### src/rtl/shift_cmd_fifo.sv
// Command FIFO feeding the logical-right barrel shifter: stores {data, shift}
// pairs and presents the oldest one first-word-fall-through.
module shift_cmd_fifo #(
    parameter int N     = 8,
    parameter int SW    = 3,
    parameter int DEPTH = 4
) (
    input  logic                     clk,
    input  logic                     rst,
    input  logic                     flush,
    input  logic                     in_valid,
    output logic                     in_ready,
    input  logic [N-1:0]             in_data,
    input  logic [SW-1:0]            in_shift,
    output logic                     out_valid,
    input  logic                     out_ready,
    output logic [N-1:0]             out_data,
    output logic [SW-1:0]            out_shift,
    output logic [$clog2(DEPTH):0]   count,
    output logic                     full,
    output logic                     empty
);

    localparam int AW = $clog2(DEPTH);
    localparam int CW = AW + 1;

    logic [N+SW-1:0] mem [DEPTH];
    logic [AW-1:0]   wr_ptr;
    logic [AW-1:0]   rd_ptr;
    logic [N+SW-1:0] head;
    logic            push;
    logic            pop;

    assign empty     = (count == '0);
    assign full      = (count == CW'(DEPTH));
    // Ready depends on occupancy only, so a pop never frees a slot in the same cycle.
    assign in_ready  = !full;
    assign out_valid = !empty;

    assign push = in_valid && in_ready && !flush;
    assign pop  = out_valid && out_ready && !flush;

    assign head      = mem[rd_ptr];
    assign out_data  = empty ? '0 : head[N+SW-1:SW];
    assign out_shift = empty ? '0 : head[SW-1:0];

    // Storage is deliberately left out of reset; pointers alone define validity.
    always_ff @(posedge clk) begin
        if (push && !rst) begin
            mem[wr_ptr] <= {in_data, in_shift};
        end
    end

    always_ff @(posedge clk) begin
        if (rst || flush) begin
            wr_ptr <= '0;
            rd_ptr <= '0;
            count  <= '0;
        end else begin
            if (push) begin
                wr_ptr <= wr_ptr + AW'(1);
            end
            if (pop) begin
                rd_ptr <= rd_ptr + AW'(1);
            end
            if (push && !pop) begin
                count <= count + CW'(1);
            end else if (pop && !push) begin
                count <= count - CW'(1);
            end
        end
    end

endmodule

### config.mk
export PLATFORM = ihp-sg13g2
export DESIGN_NAME = shift_cmd_fifo
export DESIGN_NICKNAME = d
export VERILOG_FILES = /design/src/rtl/shift_cmd_fifo.sv
export SDC_FILE = /design/constraint.sdc
export NUM_CORES = 1
export LEC_CHECK = 0
export BUFFER_PORTS_ARGS = -buffer_cell sg13g2_buf_2
export CAP_MARGIN = 40
export CORE_MARGIN = 25
export CORE_UTILIZATION = 57
export CTS_CLUSTER_SIZE = 8
export DETAILED_ROUTE_END_ITERATION = 8
export GPL_ROUTABILITY_DRIVEN = 0
export PLACE_DENSITY = 0.92
export SYNTH_ARGS = -nofsm -noshare
export SYNTH_HDL_FRONTEND = slang
export SYNTH_SLANG_ARGS = --single-unit
### constraint.sdc
create_clock -name clk -period 1.6 [get_ports clk]
set_clock_uncertainty 0.15 [all_clocks]
set_input_delay 0.32 -clock clk [delete_from_list [all_inputs] [get_ports clk]]
set_output_delay 0.32 -clock clk [all_outputs]
set_load 0.005 [all_outputs]
### ihp-sg13g2_excerpts/config.mk
# From ihp-sg13g2/config.mk (excerpt)
# The design's config.mk overrides what is set with ?=.
export DONT_USE_CELLS += \
sg13g2_lgcp_1 \
sg13g2_sighold \
sg13g2_slgcp_1 \
sg13g2_dfrbp_2
export IO_PLACER_V ?= Metal2
export IO_PLACER_H ?= Metal3
export MIN_ROUTING_LAYER    ?= Metal2
export MAX_ROUTING_LAYER    ?= Metal5
### ihp-sg13g2_excerpts/tech.lef
# From ihp-sg13g2/lef/sg13g2_tech.lef (excerpt)
LAYER Metal1
  TYPE ROUTING ;
  DIRECTION HORIZONTAL ;
  PITCH 0.42 ;
  WIDTH 0.16 ;
END Metal1
LAYER Metal2
  TYPE ROUTING ;
  DIRECTION VERTICAL ;
  PITCH 0.48 ;
  WIDTH 0.20 ;
END Metal2
LAYER Metal3
  TYPE ROUTING ;
  DIRECTION HORIZONTAL ;
  PITCH 0.42 ;
  WIDTH 0.20 ;
END Metal3
LAYER Metal4
  TYPE ROUTING ;
  DIRECTION VERTICAL ;
  PITCH 0.48 ;
  WIDTH 0.20 ;
END Metal4
LAYER Metal5
  TYPE ROUTING ;
  DIRECTION HORIZONTAL ;
  PITCH 0.42 ;
  WIDTH 0.20 ;
END Metal5
# From ihp-sg13g2/lef/sg13g2_stdcell.lef (excerpt)
SITE CoreSite
  CLASS CORE ;
  SIZE 0.48 BY 3.78 ;
END CoreSite
### ihp-sg13g2_excerpts/setRC.tcl
# From ihp-sg13g2/setRC.tcl (excerpt)
# Resistance in kohm and capacitance in pF, per um of wire. Final timing uses extracted values instead.
set_layer_rc -layer Metal2 -resistance 2.53519E-03 -capacitance 1.69121E-04
set_layer_rc -layer Metal3 -resistance 1.54329E-03 -capacitance 1.82832E-04
set_layer_rc -layer Metal4 -resistance 6.31424E-04 -capacitance 1.66454E-04
set_layer_rc -layer Metal5 -resistance 6.84051E-04 -capacitance 8.57431E-05
set_wire_rc -signal -resistance 2.07259E-03 -capacitance 1.73072E-04
set_wire_rc -clock -resistance 2.48603E-03 -capacitance 1.44812E-04
### ihp-sg13g2_excerpts/cells.lib
/* An excerpt, not the whole library; the values are those that the flow read. It holds, for a
   selection of cell families, the type with the most total area after synthesis of run 1. It also
   covers part of the worst setup path after layout of run 1. Delay tables are given for some arcs
   of that path, cut to the rows and columns near its slews and loads. Of an arc's conditions, only
   those that set its delay on the path are kept. Other cells, attributes and tables are omitted. */
/* ihp-sg13g2/lib/sg13g2_stdcell_typ_1p20V_25C.lib */
library (sg13g2_stdcell_typ_1p20V_25C) {
  delay_model : table_lookup;
  capacitive_load_unit (1,pf);
  leakage_power_unit : "1pW";
  time_unit : "1ns";
  voltage_unit : "1V";
  input_threshold_pct_fall : 50;
  input_threshold_pct_rise : 50;
  nom_temperature : 25;
  nom_voltage : 1.2;
  output_threshold_pct_fall : 50;
  output_threshold_pct_rise : 50;
  slew_lower_threshold_pct_fall : 20;
  slew_lower_threshold_pct_rise : 20;
  slew_upper_threshold_pct_fall : 80;
  slew_upper_threshold_pct_rise : 80;
  operating_conditions (sg13g2_stdcell_typ_1p20V_25C) {
    process : 1;
    temperature : 25;
    voltage : 1.2;
  }
  lu_table_template (TIMING_DELAY_7x7ds1) {
    variable_1 : input_net_transition;
    variable_2 : total_output_net_capacitance;
  }
  cell (sg13g2_and2_1) {
    area : 9.072;
    cell_leakage_power : 137.61;
    pin (X) {
      direction : "output";
      function : "(A*B)";
      max_capacitance : 0.3;
      timing () {
        related_pin : "B";
        timing_sense : positive_unate;
        timing_type : combinational;
        cell_fall (TIMING_DELAY_7x7ds1) {
          index_1 ("0.0186, 0.0966");
          index_2 ("0.001, 0.0234");
          values ( \
            "0.0614448, 0.117965", \
            "0.0973659, 0.155017" \
          );
        }
      }
    }
    pin (A) {
      direction : "input";
      capacitance : 0.00254256;
    }
    pin (B) {
      direction : "input";
      capacitance : 0.00253612;
    }
  }
  cell (sg13g2_buf_2) {
    area : 9.072;
    pin (X) {
      direction : "output";
      function : "A";
      max_capacitance : 0.6;
      timing () {
        related_pin : "A";
        timing_sense : positive_unate;
        timing_type : combinational;
        cell_rise (TIMING_DELAY_7x7ds1) {
          index_1 ("0.174, 0.3294, 0.6408");
          index_2 ("0.0468, 0.078");
          values ( \
            "0.190429, 0.234213", \
            "0.229717, 0.272788", \
            "0.287749, 0.330368" \
          );
        }
        cell_fall (TIMING_DELAY_7x7ds1) {
          index_1 ("0.0186, 0.0966");
          index_2 ("0.001, 0.0468");
          values ( \
            "0.0610477, 0.122568", \
            "0.0973287, 0.160149" \
          );
        }
      }
    }
    pin (A) {
      direction : "input";
      capacitance : 0.00261926;
    }
  }
  cell (sg13g2_dfrbpq_1) {
    area : 48.9888;
    cell_leakage_power : 510.516;
    pin (Q) {
      direction : "output";
      function : "IQ";
      max_capacitance : 0.3;
      timing () {
        related_pin : "CLK";
        timing_sense : non_unate;
        timing_type : rising_edge;
        cell_rise (TIMING_DELAY_7x7ds1) {
          index_1 ("0.0186, 0.0966, 0.174");
          index_2 ("0.0234, 0.039, 0.0648, 0.108");
          values ( \
            "0.221556, 0.264872, 0.336742, 0.456284", \
            "0.259702, 0.303134, 0.374646, 0.494267", \
            "0.28525, 0.328671, 0.400172, 0.519756" \
          );
        }
      }
    }
    pin (CLK) {
      direction : "input";
      capacitance : 0.00276968;
    }
    pin (D) {
      direction : "input";
      capacitance : 0.00141962;
    }
    pin (RESET_B) {
      direction : "input";
      capacitance : 0.00508666;
    }
    ff (IQ,IQN) {
      clear : "RESET_B'";
      clocked_on : "CLK";
      next_state : "D";
    }
  }
  cell (sg13g2_mux2_1) {
    area : 18.144;
    cell_leakage_power : 246.339;
    pin (X) {
      direction : "output";
      function : "(!S*A0)+(S*A1)";
      max_capacitance : 0.3;
    }
    pin (A0) {
      direction : "input";
      capacitance : 0.00278055;
    }
    pin (A1) {
      direction : "input";
      capacitance : 0.00288461;
    }
    pin (S) {
      direction : "input";
      capacitance : 0.00505031;
    }
  }
  cell (sg13g2_mux4_1) {
    area : 38.1024;
    pin (X) {
      direction : "output";
      function : "(A0*(!S0*!S1))+(A1*(S0*!S1))+(A2*(!S0*S1))+(A3*(S0*S1))";
      max_capacitance : 0.3;
      timing () {
        related_pin : "S1";
        timing_sense : negative_unate;
        timing_type : combinational;
        when : "(A0 * !A2 * !S0)";
        cell_fall (TIMING_DELAY_7x7ds1) {
          index_1 ("0.0186, 0.0966, 0.174, 0.3294");
          index_2 ("0.001, 0.0234");
          values ( \
            "0.10757, 0.187725", \
            "0.14176, 0.220658", \
            "0.163474, 0.241906", \
            "0.193493, 0.271724" \
          );
        }
      }
    }
    pin (A0) {
      direction : "input";
      capacitance : 0.0027824;
    }
    pin (A1) {
      direction : "input";
      capacitance : 0.00275974;
    }
    pin (A2) {
      direction : "input";
      capacitance : 0.00278105;
    }
    pin (A3) {
      direction : "input";
      capacitance : 0.00284281;
    }
    pin (S0) {
      direction : "input";
      capacitance : 0.00824878;
    }
    pin (S1) {
      direction : "input";
      capacitance : 0.00501805;
    }
  }
  cell (sg13g2_nor2_1) {
    area : 7.2576;
    cell_leakage_power : 82.9235;
    pin (Y) {
      direction : "output";
      function : "!(A+B)";
      max_capacitance : 0.3;
    }
    pin (A) {
      direction : "input";
      capacitance : 0.00304068;
    }
    pin (B) {
      direction : "input";
      capacitance : 0.00291906;
    }
  }
  cell (sg13g2_xor2_1) {
    area : 14.5152;
    cell_leakage_power : 184.817;
    pin (X) {
      direction : "output";
      function : "(A^B)";
      max_capacitance : 0.3;
    }
    pin (A) {
      direction : "input";
      capacitance : 0.00574527;
    }
    pin (B) {
      direction : "input";
      capacitance : 0.00513561;
    }
  }
}
# Word-level counts from Yosys, hierarchy flattened
# Memory sizes are Yosys's and may differ from the RTL's. A register that Yosys moved wholly into a read port is not among the register bits.
# Cells that the tools add are included.
[word_totals]
register_bits = 7
mem_bits_rw = 44
mem_count = 1
input_bits = 16
elab_cells = 33
[memory_table]
columns = ["memory", "depth", "width", "read_ports", "rd_clocked_by_memory_dff", "write_ports", "line", "source"]
rows = [
  ["mem", 4, 11, 1, 1, 1, "27", "logic [N+SW-1:0] mem [DEPTH];"],
]
[op_classes]
addsub = 4
n_mux = 8
n_eq_ne = 1
n_reduce_logical = 16
[op_table]
columns = ["op", "count"]
rows = [
  ["3-bit two-way mux", 3],
  ["8-bit two-way mux", 1],
  ["1-bit logical AND", 7],
  ["1-bit logical NOT", 6],
  ["2-bit by 1-bit adder with 2-bit output, second input constant", 2],
  ["2-bit two-way mux", 2],
  ["3-bit by 1-bit adder with 3-bit output, second input constant", 1],
  ["3-bit == test, second input constant", 1],
  ["3-bit logical NOT", 1],
  ["3-bit by 1-bit subtractor with 3-bit output, second input constant", 1],
  ["1-bit two-way mux", 2],
  ["2-bit nonzero test", 1],
  ["1-bit logical OR", 1],
]

# Longest topological paths before layout
# Gate-level depths: netlist of run 1.
[logic_depth]
word_depth = 8
depth_mapped = 6

# Least setup slack after synthesis of run 1
# No wires, ideal clock.
[synth_path]
path_type = "input to register"
from = "input port flush"
to = "memory mem[0][10] (netlist bit)"
arrival_time_ns = 0.975
path_buffers = 2
stages = 5
path_slack_ns = 0.354
setup_ns = 0.122
path_cell_list = "or2_1 -> buf_4 -> nor4_2 -> buf_2 -> mux2_1"
[synth_between]
elab_chain_len = 5
[synth_lines]
columns = ["element", "line", "source"]
rows = [
  ["start: declaration", "10", "input logic flush,"],
  ["1-bit logical NOT", "40", "assign push = in_valid && in_ready && !flush;"],
  ["1-bit logical AND", "40", ""],
  ["1-bit logical AND", "49", "if (push && !rst) begin"],
  ["1-bit two-way mux", "49", ""],
  ["1-bit two-way mux (implied by the code)", "50", "mem[wr_ptr] <= {in_data, in_shift};"],
  ["end: declaration", "27", ""],
]
# No other way between the ends.

# Use of the excerpt's cells after synthesis of run 1
[synth_cell_usage]
columns = ["lib_cell", "count", "total_area_um2"]
rows = [
  ["dfrbpq_1", 53, 2596.4],
  ["mux2_1", 46, 834.6],
  ["mux4_1", 11, 419.1],
  ["and2_1", 12, 108.9],
  ["xor2_1", 4, 58.1],
  ["nor2_1", 7, 50.8],
  ["buf_2", 3, 27.2],
  ["types not in the excerpt (20)", 41, 401.0],
  ["total", 177, 4496.1],
]

# Cell delays on the worst setup path of the routed design of run 1
# Extracted parasitics: loads include the wires, and delays are computed at the effective capacitance, not at the whole load.
[layout_launch]
path_type = "register to output"
launch_clk_at_ns = 0.2319
[layout_path_arcs]
columns = ["lib_cell", "pins", "edge_in_out", "wire_delay_in_ns", "input_transition_ns", "fanout", "output_load_pF", "arc_delay_ns"]
rows = [
  ["dfrbpq_1", "CLK -> Q", "rise -> rise", 0.0000, 0.0491, 5, 0.0425, 0.2890],
  ["buf_2", "A -> X", "rise -> rise", 0.0003, 0.1772, 7, 0.0509, 0.1967],
  ["mux4_1", "S1 -> X", "rise -> fall", 0.0006, 0.1115, 1, 0.0077, 0.1696],
  ["and2_1", "B -> X", "fall -> fall", 0.0001, 0.0519, 1, 0.0031, 0.0821],
  ["buf_2", "A -> X", "fall -> fall", 0.0000, 0.0219, 1, 0.0078, 0.0717],
]
[layout_capture]
arrival_time_ns = 1.0421
required_ns = 1.1300
path_slack_ns = 0.0879

==> results by group, run 1 <==
Worst setup path
  • Crit path max fanout: 7
  • Setup CP Type: reg -> out
  • Cell repeated most along the worst path: buf_2
  • Worst setup SP type: register
  • CP max-delay cell: dfrbpq_1
  • R2R cell count: 6
  • Required @ worst endpoint: 1130 ps
  • Critical Path Sink Type: output port
  • Critical path data arrival time: 1040 ps
  • Worst-path cell chain: buf_2, mux4_1, and2_1, buf_2
  • Critical path's largest stage delay: 290 ps

Clocking
  • Reg clk slew, reported paths: 50 ps
  • Skew-Pair Late Insertion Delay: around 230 ps
  • Root buffer cell: buf_4
  • TritonCTS buffer count: 9
  • TritonCTS clock tree: done
  • CTS Sinks: 53
  • Maximum clock insertion buffer count: 2
  • CTS H-tree depth: 3

Global route
  • Pin count of the biggest net entering global routing: 9
  • Grt Metal4 use: 0
  • First-pass GRT wire length: 11,600 um
  • Total GRT Usage: 0.0549
  • GRT Metal2 Usage: 0.157
  • Vias in the first global route: 1,710
  • Antenna violations before repair: 0
  • Global-route layer with the greatest usage: Metal2
  • Metal3 Use GR: 0.0732
  • Overflow after GRT: 0

Finish
  • Area of the multi-input gates: ~1800 um^2
  • Area Overhead vs Synth: 20.0%
  • Layout cell share with drive strength beyond 1: 0.171
  • Fillers: 331
  • Finished layout cell area: 5390 um^2
  • N_diodes: 0
  • Layout Cells excl Fill: 286
  • Layout net count: around 300
  • Final core occ: 0.703
  • Register area: 2600 um^2

Synth
  • XOR/XNOR Fraction of Synth Area: 0.0161
  • Synth top cells by count: 53 x dfrbpq_1, 46 x mux2_1, 12 x and2_1
  • Mapped Area: around 4500 um^2
  • Flop and latch count out of synthesis: 53
  • Mux share of post-synthesis cell area: 0.279
  • Largest family of logic cells by synthesized area: multiplexers
  • Synth Instances: about 180
  • Post-synthesis sequential area ratio: 0.577
  • Post-synthesis cell type count: 27
  • Count leader, synth: dfrbpq_1
  • Post-synthesis compound-gate area fraction: 0.0161
  • Area leader, netlist: dfrbpq_1
  • Synth Area per Inst: 25.4 um^2
  • Synth top area cells: dfrbpq_1 58%, mux2_1 19%, mux4_1 9.3%
  • Simple-Gate Fraction of Synth Area: 0.0831
  • Synth Flop Type: dfrbpq_1
  • Yosys warns: 1
  • Yosys top cell area share: 0.577

Power and ir drop
  • Pwr per Cell Area: roughly 500 nW/um^2
  • Final Power: about 2.7 mW
  • Leakage power: 177 nW
  • Max IR drop VDD: 0.00253 V

Floorplan
  • Die ar.: ~19,000 um^2
  • Initial Util: 0.586
  • CORE AREA: 7680 um^2
  • Num rows: 23
  • Width of the die: between 100 and 150 um
  • Die height: approximately 140 um
  • TAP cells: 0
  • IO Count: 34

Timing
  • Min Tclk post-route: 1510 ps
  • Period utilisation layout: 0.945
  • Headroom to the max-slew limit: 0.915
  • Final Hold Viols: 0
  • Final TNS setup: 0 ps
  • Final-report setup violation count: 0
  • Setup ws final: 87.9 ps
  • RSZ-0062 raised after global routing: no
  • Final hold slack: 150 ps
  • Least-Margin Pin Slew: 212 ps
  • Max-fanout violation count: 0
  • Fin. max-slew vios: 0
  • Fmax: 0.661 GHz

Routing
  • Drt pass-1 iters: 4
  • DRC viols: 0
  • Drt via density: between 5 and 6
  • Detail Route Antenna Nets: 0
  • 1st-iter DRT viols: around 110
  • DR vias: 1,554
  • WL/cell: around 26 um
  • Routed wire length: 7540 um

Place
  • Cells after DPL: 270
  • Post-DP Area: between 5000 and 6000 um^2
  • PortBufs: 33
  • Setup WS pre-CTS: 180 ps
  • DP HPWL: 5950 um

Job
  • Max-Cap Viols: 0

Run status
  • Status: complete, no violations

Min path
  • Hold Crit Class: in -> reg
  • Worst Hold Depth: 2
worst paths after layout:
check	from	to	slack, ps
max	register	out_shift[1]	90
min	in_data[3]	mem[1][6]$_DFFE_PP_	150
max reg2reg	count[1]$_SDFFE_PP0P_	mem[2][2]$_DFFE_PP_	200
min reg2reg	mem[2][9]$_DFFE_PP_	mem[2][9]$_DFFE_PP_	170
cells by family after synthesis:
group	count (synthesis)
buf+inv	14
mux	57
other cells	1
simple gates	40
compound gates	7
flops	53
xor+xnor	5
sequential cells by signal (all words and copies together) (netlist names), named ones only:
signal / cells
count: 3
wr_ptr: 2
rd_ptr: 2
mem: 44
timing repair:
| action | CTS | global route |
|---|---|---|
| endpoints found under the setup margin | 7 | 9 |
| hold endpoints to repair | 0 | 0 |
| hold buffers | 0 | 0 |
| gates resized for setup | 2 | 1 |
| setup buffers | 0 | 4 |
critical path, delay by kind of cell, from the launching register on:
kind          cells  cell delay (ps)
simple gates      1               80
flops             1              290
buf+inv           2              270
mux               1              170
cell usage in the layout, fill, tap and decap left out, types with 2 or more instances in the layout:
cell	netlist	routed
nor2_1	7	7
nand3b_1	3	3
nand2_1	3	3
buf_4	3	9
nor3_1	4	3
mux2_1	46	46
tiehi	1	53
dfrbpq_1	53	53
nand2b_1	2	2
buf_1	3	18
mux4_1	11	11
xor2_1	4	4
a21oi_1	3	3
buf_2	3	36
inv_1	5	7
and2_1	12	12
o21ai_1	2	2
nor2b_1	3	3
layout make-up:
cell class	instances	share of cell area
clock buffers	9	0.0242
clock inverters	3	0.00303
multi-input cells	109	0.330
tie cells	53	0.0713
inverters	5	0.00538
flip-flops and latches	53	0.481
repair buffers	54	0.0848
routing by layer:
metal / wire (um) / up-vias / share of wire
Metal1: - / 852 / -
Metal2: 4520 / 676 / 0.60
Metal3: 2900 / 26 / 0.39
Metal4: 118 / 0 / 0.016
Metal5: 0 / - / 0
power breakdown:
part	internal [mW]	total, mW	switching, mW
Clock	0.213	0.486	0.273
Combinational	0.148	0.235	0.0862
Sequential	1.95	2.00	0.0476
Total	2.32	2.72	0.407
Note: power is estimated with default switching activity, not from simulation.
==> inputs of run 2 (changes only) <==
--- a/config.mk
+++ b/config.mk
@@ -7,12 +7,14 @@
 export LEC_CHECK = 0
 export BUFFER_PORTS_ARGS = -buffer_cell sg13g2_buf_2
 export CAP_MARGIN = 40
+export CELL_PAD_IN_SITES_DETAIL_PLACEMENT = 1
+export CELL_PAD_IN_SITES_GLOBAL_PLACEMENT = 1
 export CORE_MARGIN = 25
-export CORE_UTILIZATION = 57
+export CORE_UTILIZATION = 49
 export CTS_CLUSTER_SIZE = 8
 export DETAILED_ROUTE_END_ITERATION = 8
 export GPL_ROUTABILITY_DRIVEN = 0
-export PLACE_DENSITY = 0.92
+export PLACE_DENSITY = 0.93
 export SYNTH_ARGS = -nofsm -noshare
 export SYNTH_HDL_FRONTEND = slang
 export SYNTH_SLANG_ARGS = --single-unit
==> results by group, run 2 (same netlist as run 1, synthesis figures left out) <==
Worst setup path
  • Reg2reg end: mem[3][8]$_DFFE_PP_
  • Critical Path Sink Type: output port
  • Worst Setup EP: out_shift[0]
  • Worst-path cell chain: buf_2, mux4_1, and2_1, buf_2
  • Critical path data arrival time: 1050 ps (about the same)
  • R2R cell count: 6 (unchanged)
  • Critical path's largest stage delay: 280 ps (about the same)
  • Top delay family on crit path: multiplexers
  • Crit path max fanout: 6 (-1)
  • Worst setup SP type: register
  • Worst Path Buf+Inv: 2 (unchanged)
  • FF-to-FF setup slack: 150 ps (-50 ps)
  • Stages on the worst setup path: 4 (unchanged)
  • Setup CP Type: reg -> out
  • CP max-delay cell: mux4_1
  • Reg-to-reg startpoint: count[0]$_SDFFE_PP0P_
  • Required @ worst endpoint: 1130 ps (about the same)
  • Cell repeated most along the worst path: buf_2

Timing
  • Fmax: 0.659 GHz (-0.33%)
  • Headroom to the max-slew limit: 0.908 (-0.00714)
  • Setup ws final: 82.9 ps (-4.97 ps)
  • Final Hold Viols: 0 (unchanged)
  • RSZ-0062 raised after global routing: no
  • Final-report setup violation count: 0 (unchanged)
  • Period utilisation layout: 0.948 (+0.00311)
  • Final TNS setup: 0 ps (unchanged)
  • Least-Margin Pin Slew: 230 ps (+17.9 ps)
  • Fin. max-slew vios: 0 (unchanged)
  • Max-fanout violation count: 0 (unchanged)
  • Min Tclk post-route: 1520 ps (+4.97 ps)

Finish
  • Layout cell share with drive strength beyond 1: 0.181 (+0.0102)
  • Top flop regs: mem: 44 flops, count: 3 flops
  • N_diodes: 0 (unchanged)
  • Area Overhead vs Synth: 19.6%
  • Commonest non-fill, non-tap cell in the layout: tiehi
  • Max FFs per register: 44 (unchanged)
  • Most frequent cells in the layout: 53 x tiehi, 52 x dfrbpq_1, 46 x mux2_1
  • Top reg by flops: mem
  • Layout net count: 296 (-1.7%)

Routing
  • Routed wire length: 7810 um (+3.6%)
  • DR vias: 1,525 (-1.9%)
  • 1st-iter DRT viols: 72 (-37%)
  • Drt pass-1 iters: 2 (-2)
  • WL/cell: 27.8 um (+5.4%)
  • DRC viols: 0 (unchanged)
  • Drt via density: 5.43 (-0.12%)
  • Detail Route Antenna Nets: 0 (unchanged)

Global route
  • First-pass GRT wire length: 12,300 um (+6.0%)
  • Vias in the first global route: 1,775 (+3.8%)
  • Antenna violations before repair: 0 (unchanged)
  • Total GRT Usage: 0.0528 (-0.00212)
  • Overflow after GRT: 0 (unchanged)
  • Pin count of the biggest net entering global routing: 9 (unchanged)

Power and ir drop
  • Seq pwr share: 0.733 (-0.002)
  • Pwr per Cell Area: 508 nW/um^2 (+0.64%)
  • Max IR drop VDD: 0.00532 V (+110%)
  • Sw Share: 0.153 (+0.00326)
  • Combinational Power Share: 0.085 (about the same)
  • Net Sw Power: 0.417 mW (+2.5%)
  • Leakage power: 204 nW (+16%)
  • Internal power: 2.31 mW (about the same)
  • Clock power frac: 0.182 (+0.003)

Place
  • Setup WS pre-CTS: 83.3 ps (-96.7 ps)
  • DP HPWL: 6150 um (+3.4%)
  • PortBufs: 33 (unchanged)

Floorplan
  • TAP cells: 0 (unchanged)
  • CORE AREA: 8620 um^2 (+12%)
  • IO Count: 34 (unchanged)
  • Die ar.: 21,300 um^2 (+10%)
  • Width of the die: 146 um (+5.0%)
  • Die height: 146 um (+5.0%)
  • Num rows: 24 (+4.3%)
  • Initial Util: 0.521 (-0.0641)

Job
  • Max-Cap Viols: 0 (unchanged)

Clocking
  • TritonCTS clock tree: done
  • TritonCTS buffer count: 9 (unchanged)
  • CTS Hold Bufs: 0 (unchanged)
  • CTS H-tree depth: 3 (unchanged)
  • Reg clk slew, reported paths: 50 ps (about the same)
  • Maximum clock insertion buffer count: 2 (unchanged)
  • Setup Buffers After CTS: 0 (unchanged)
  • Skew-Pair Late Insertion Delay: 240 ps (about the same)
  • CTS Sinks: 53 (unchanged)
  • Root buffer cell: buf_4

Min path
  • Hold Crit Class: in -> reg
  • HP Start: in_data[4]

Run status
  • Status: complete, no violations
run 2: changes by cell type in the layout (fill, tap and decap cells not counted):
cell,change
buf_1,-6
buf_8,+1
dfrbpq_1,-1
dfrbpq_2,+1
run 2: metal layers:
layer / GRT usage / wire length (um) / up-vias
Metal5: 0 / 0 / -
Metal4: 0 / 47 / 0
Metal3: 0.0805 / 3270 / 8
Metal2: 0.137 / 4490 / 676
Metal1: - / - / 841
run 2: worst min-delay path by stage:
stage                           endpoint  slack (ps)  depth (start not counted)
floorplan            mem[0][0]$_DFFE_PP_         150                          1
global placement     mem[1][0]$_DFFE_PP_         160                          1
detailed placement  mem[0][10]$_DFFE_PP_         160                          1
CTS                  mem[3][7]$_DFFE_PP_         140                          2
global route         mem[3][7]$_DFFE_PP_         130                          2
finish               mem[3][7]$_DFFE_PP_         140                          2
run 2: worst register-to-register path, stage by stage (launching register included):
cell and delay, ps:
dfrbpq_1 250, buf_1 140, nor2b_1 80, a21oi_1 150, nand3b_1 160, buf_1 220
mux2_1 190
run 2: final cells by class:
cell class	count	area [um^2]
Fill cell	522	3250
Sequential cell	53	2600
Multi-Input combinational cell	109	1780
Timing Repair Buffer	49	437
Tie cell	53	385
Clock buffer	9	131
Inverter	5	29.0
Clock inverter	3	16.3
run 2: stage by stage:
stage	instances	power (mW)	hold slack, ps	instance area, um^2	util
detailed placement	269	2.26	161	5220	0.605
finish	281	2.73	144	5380	0.624
CTS	281	2.75	140	5370	0.623
global placement	269	2.24	158	5220	0.605
floorplan	229	2.18	149	4870	-
global route	281	2.83	130	5380	0.624
run 2: power groups by stage:
stage,clock network [mW],logic (mW),registers (mW)
after floorplan,0,0.169,2.01
after global placement,0,0.221,2.02
after detailed placement,0,0.230,2.03
after CTS,0.514,0.232,2.00
after global routing,0.565,0.257,2.01
final,0.496,0.232,2.00
run 2: repair_timing:
item,4_1_cts,5_1_grt
resized for setup,3,1
gates cloned,0,0
endpoints found under the setup margin,8,7
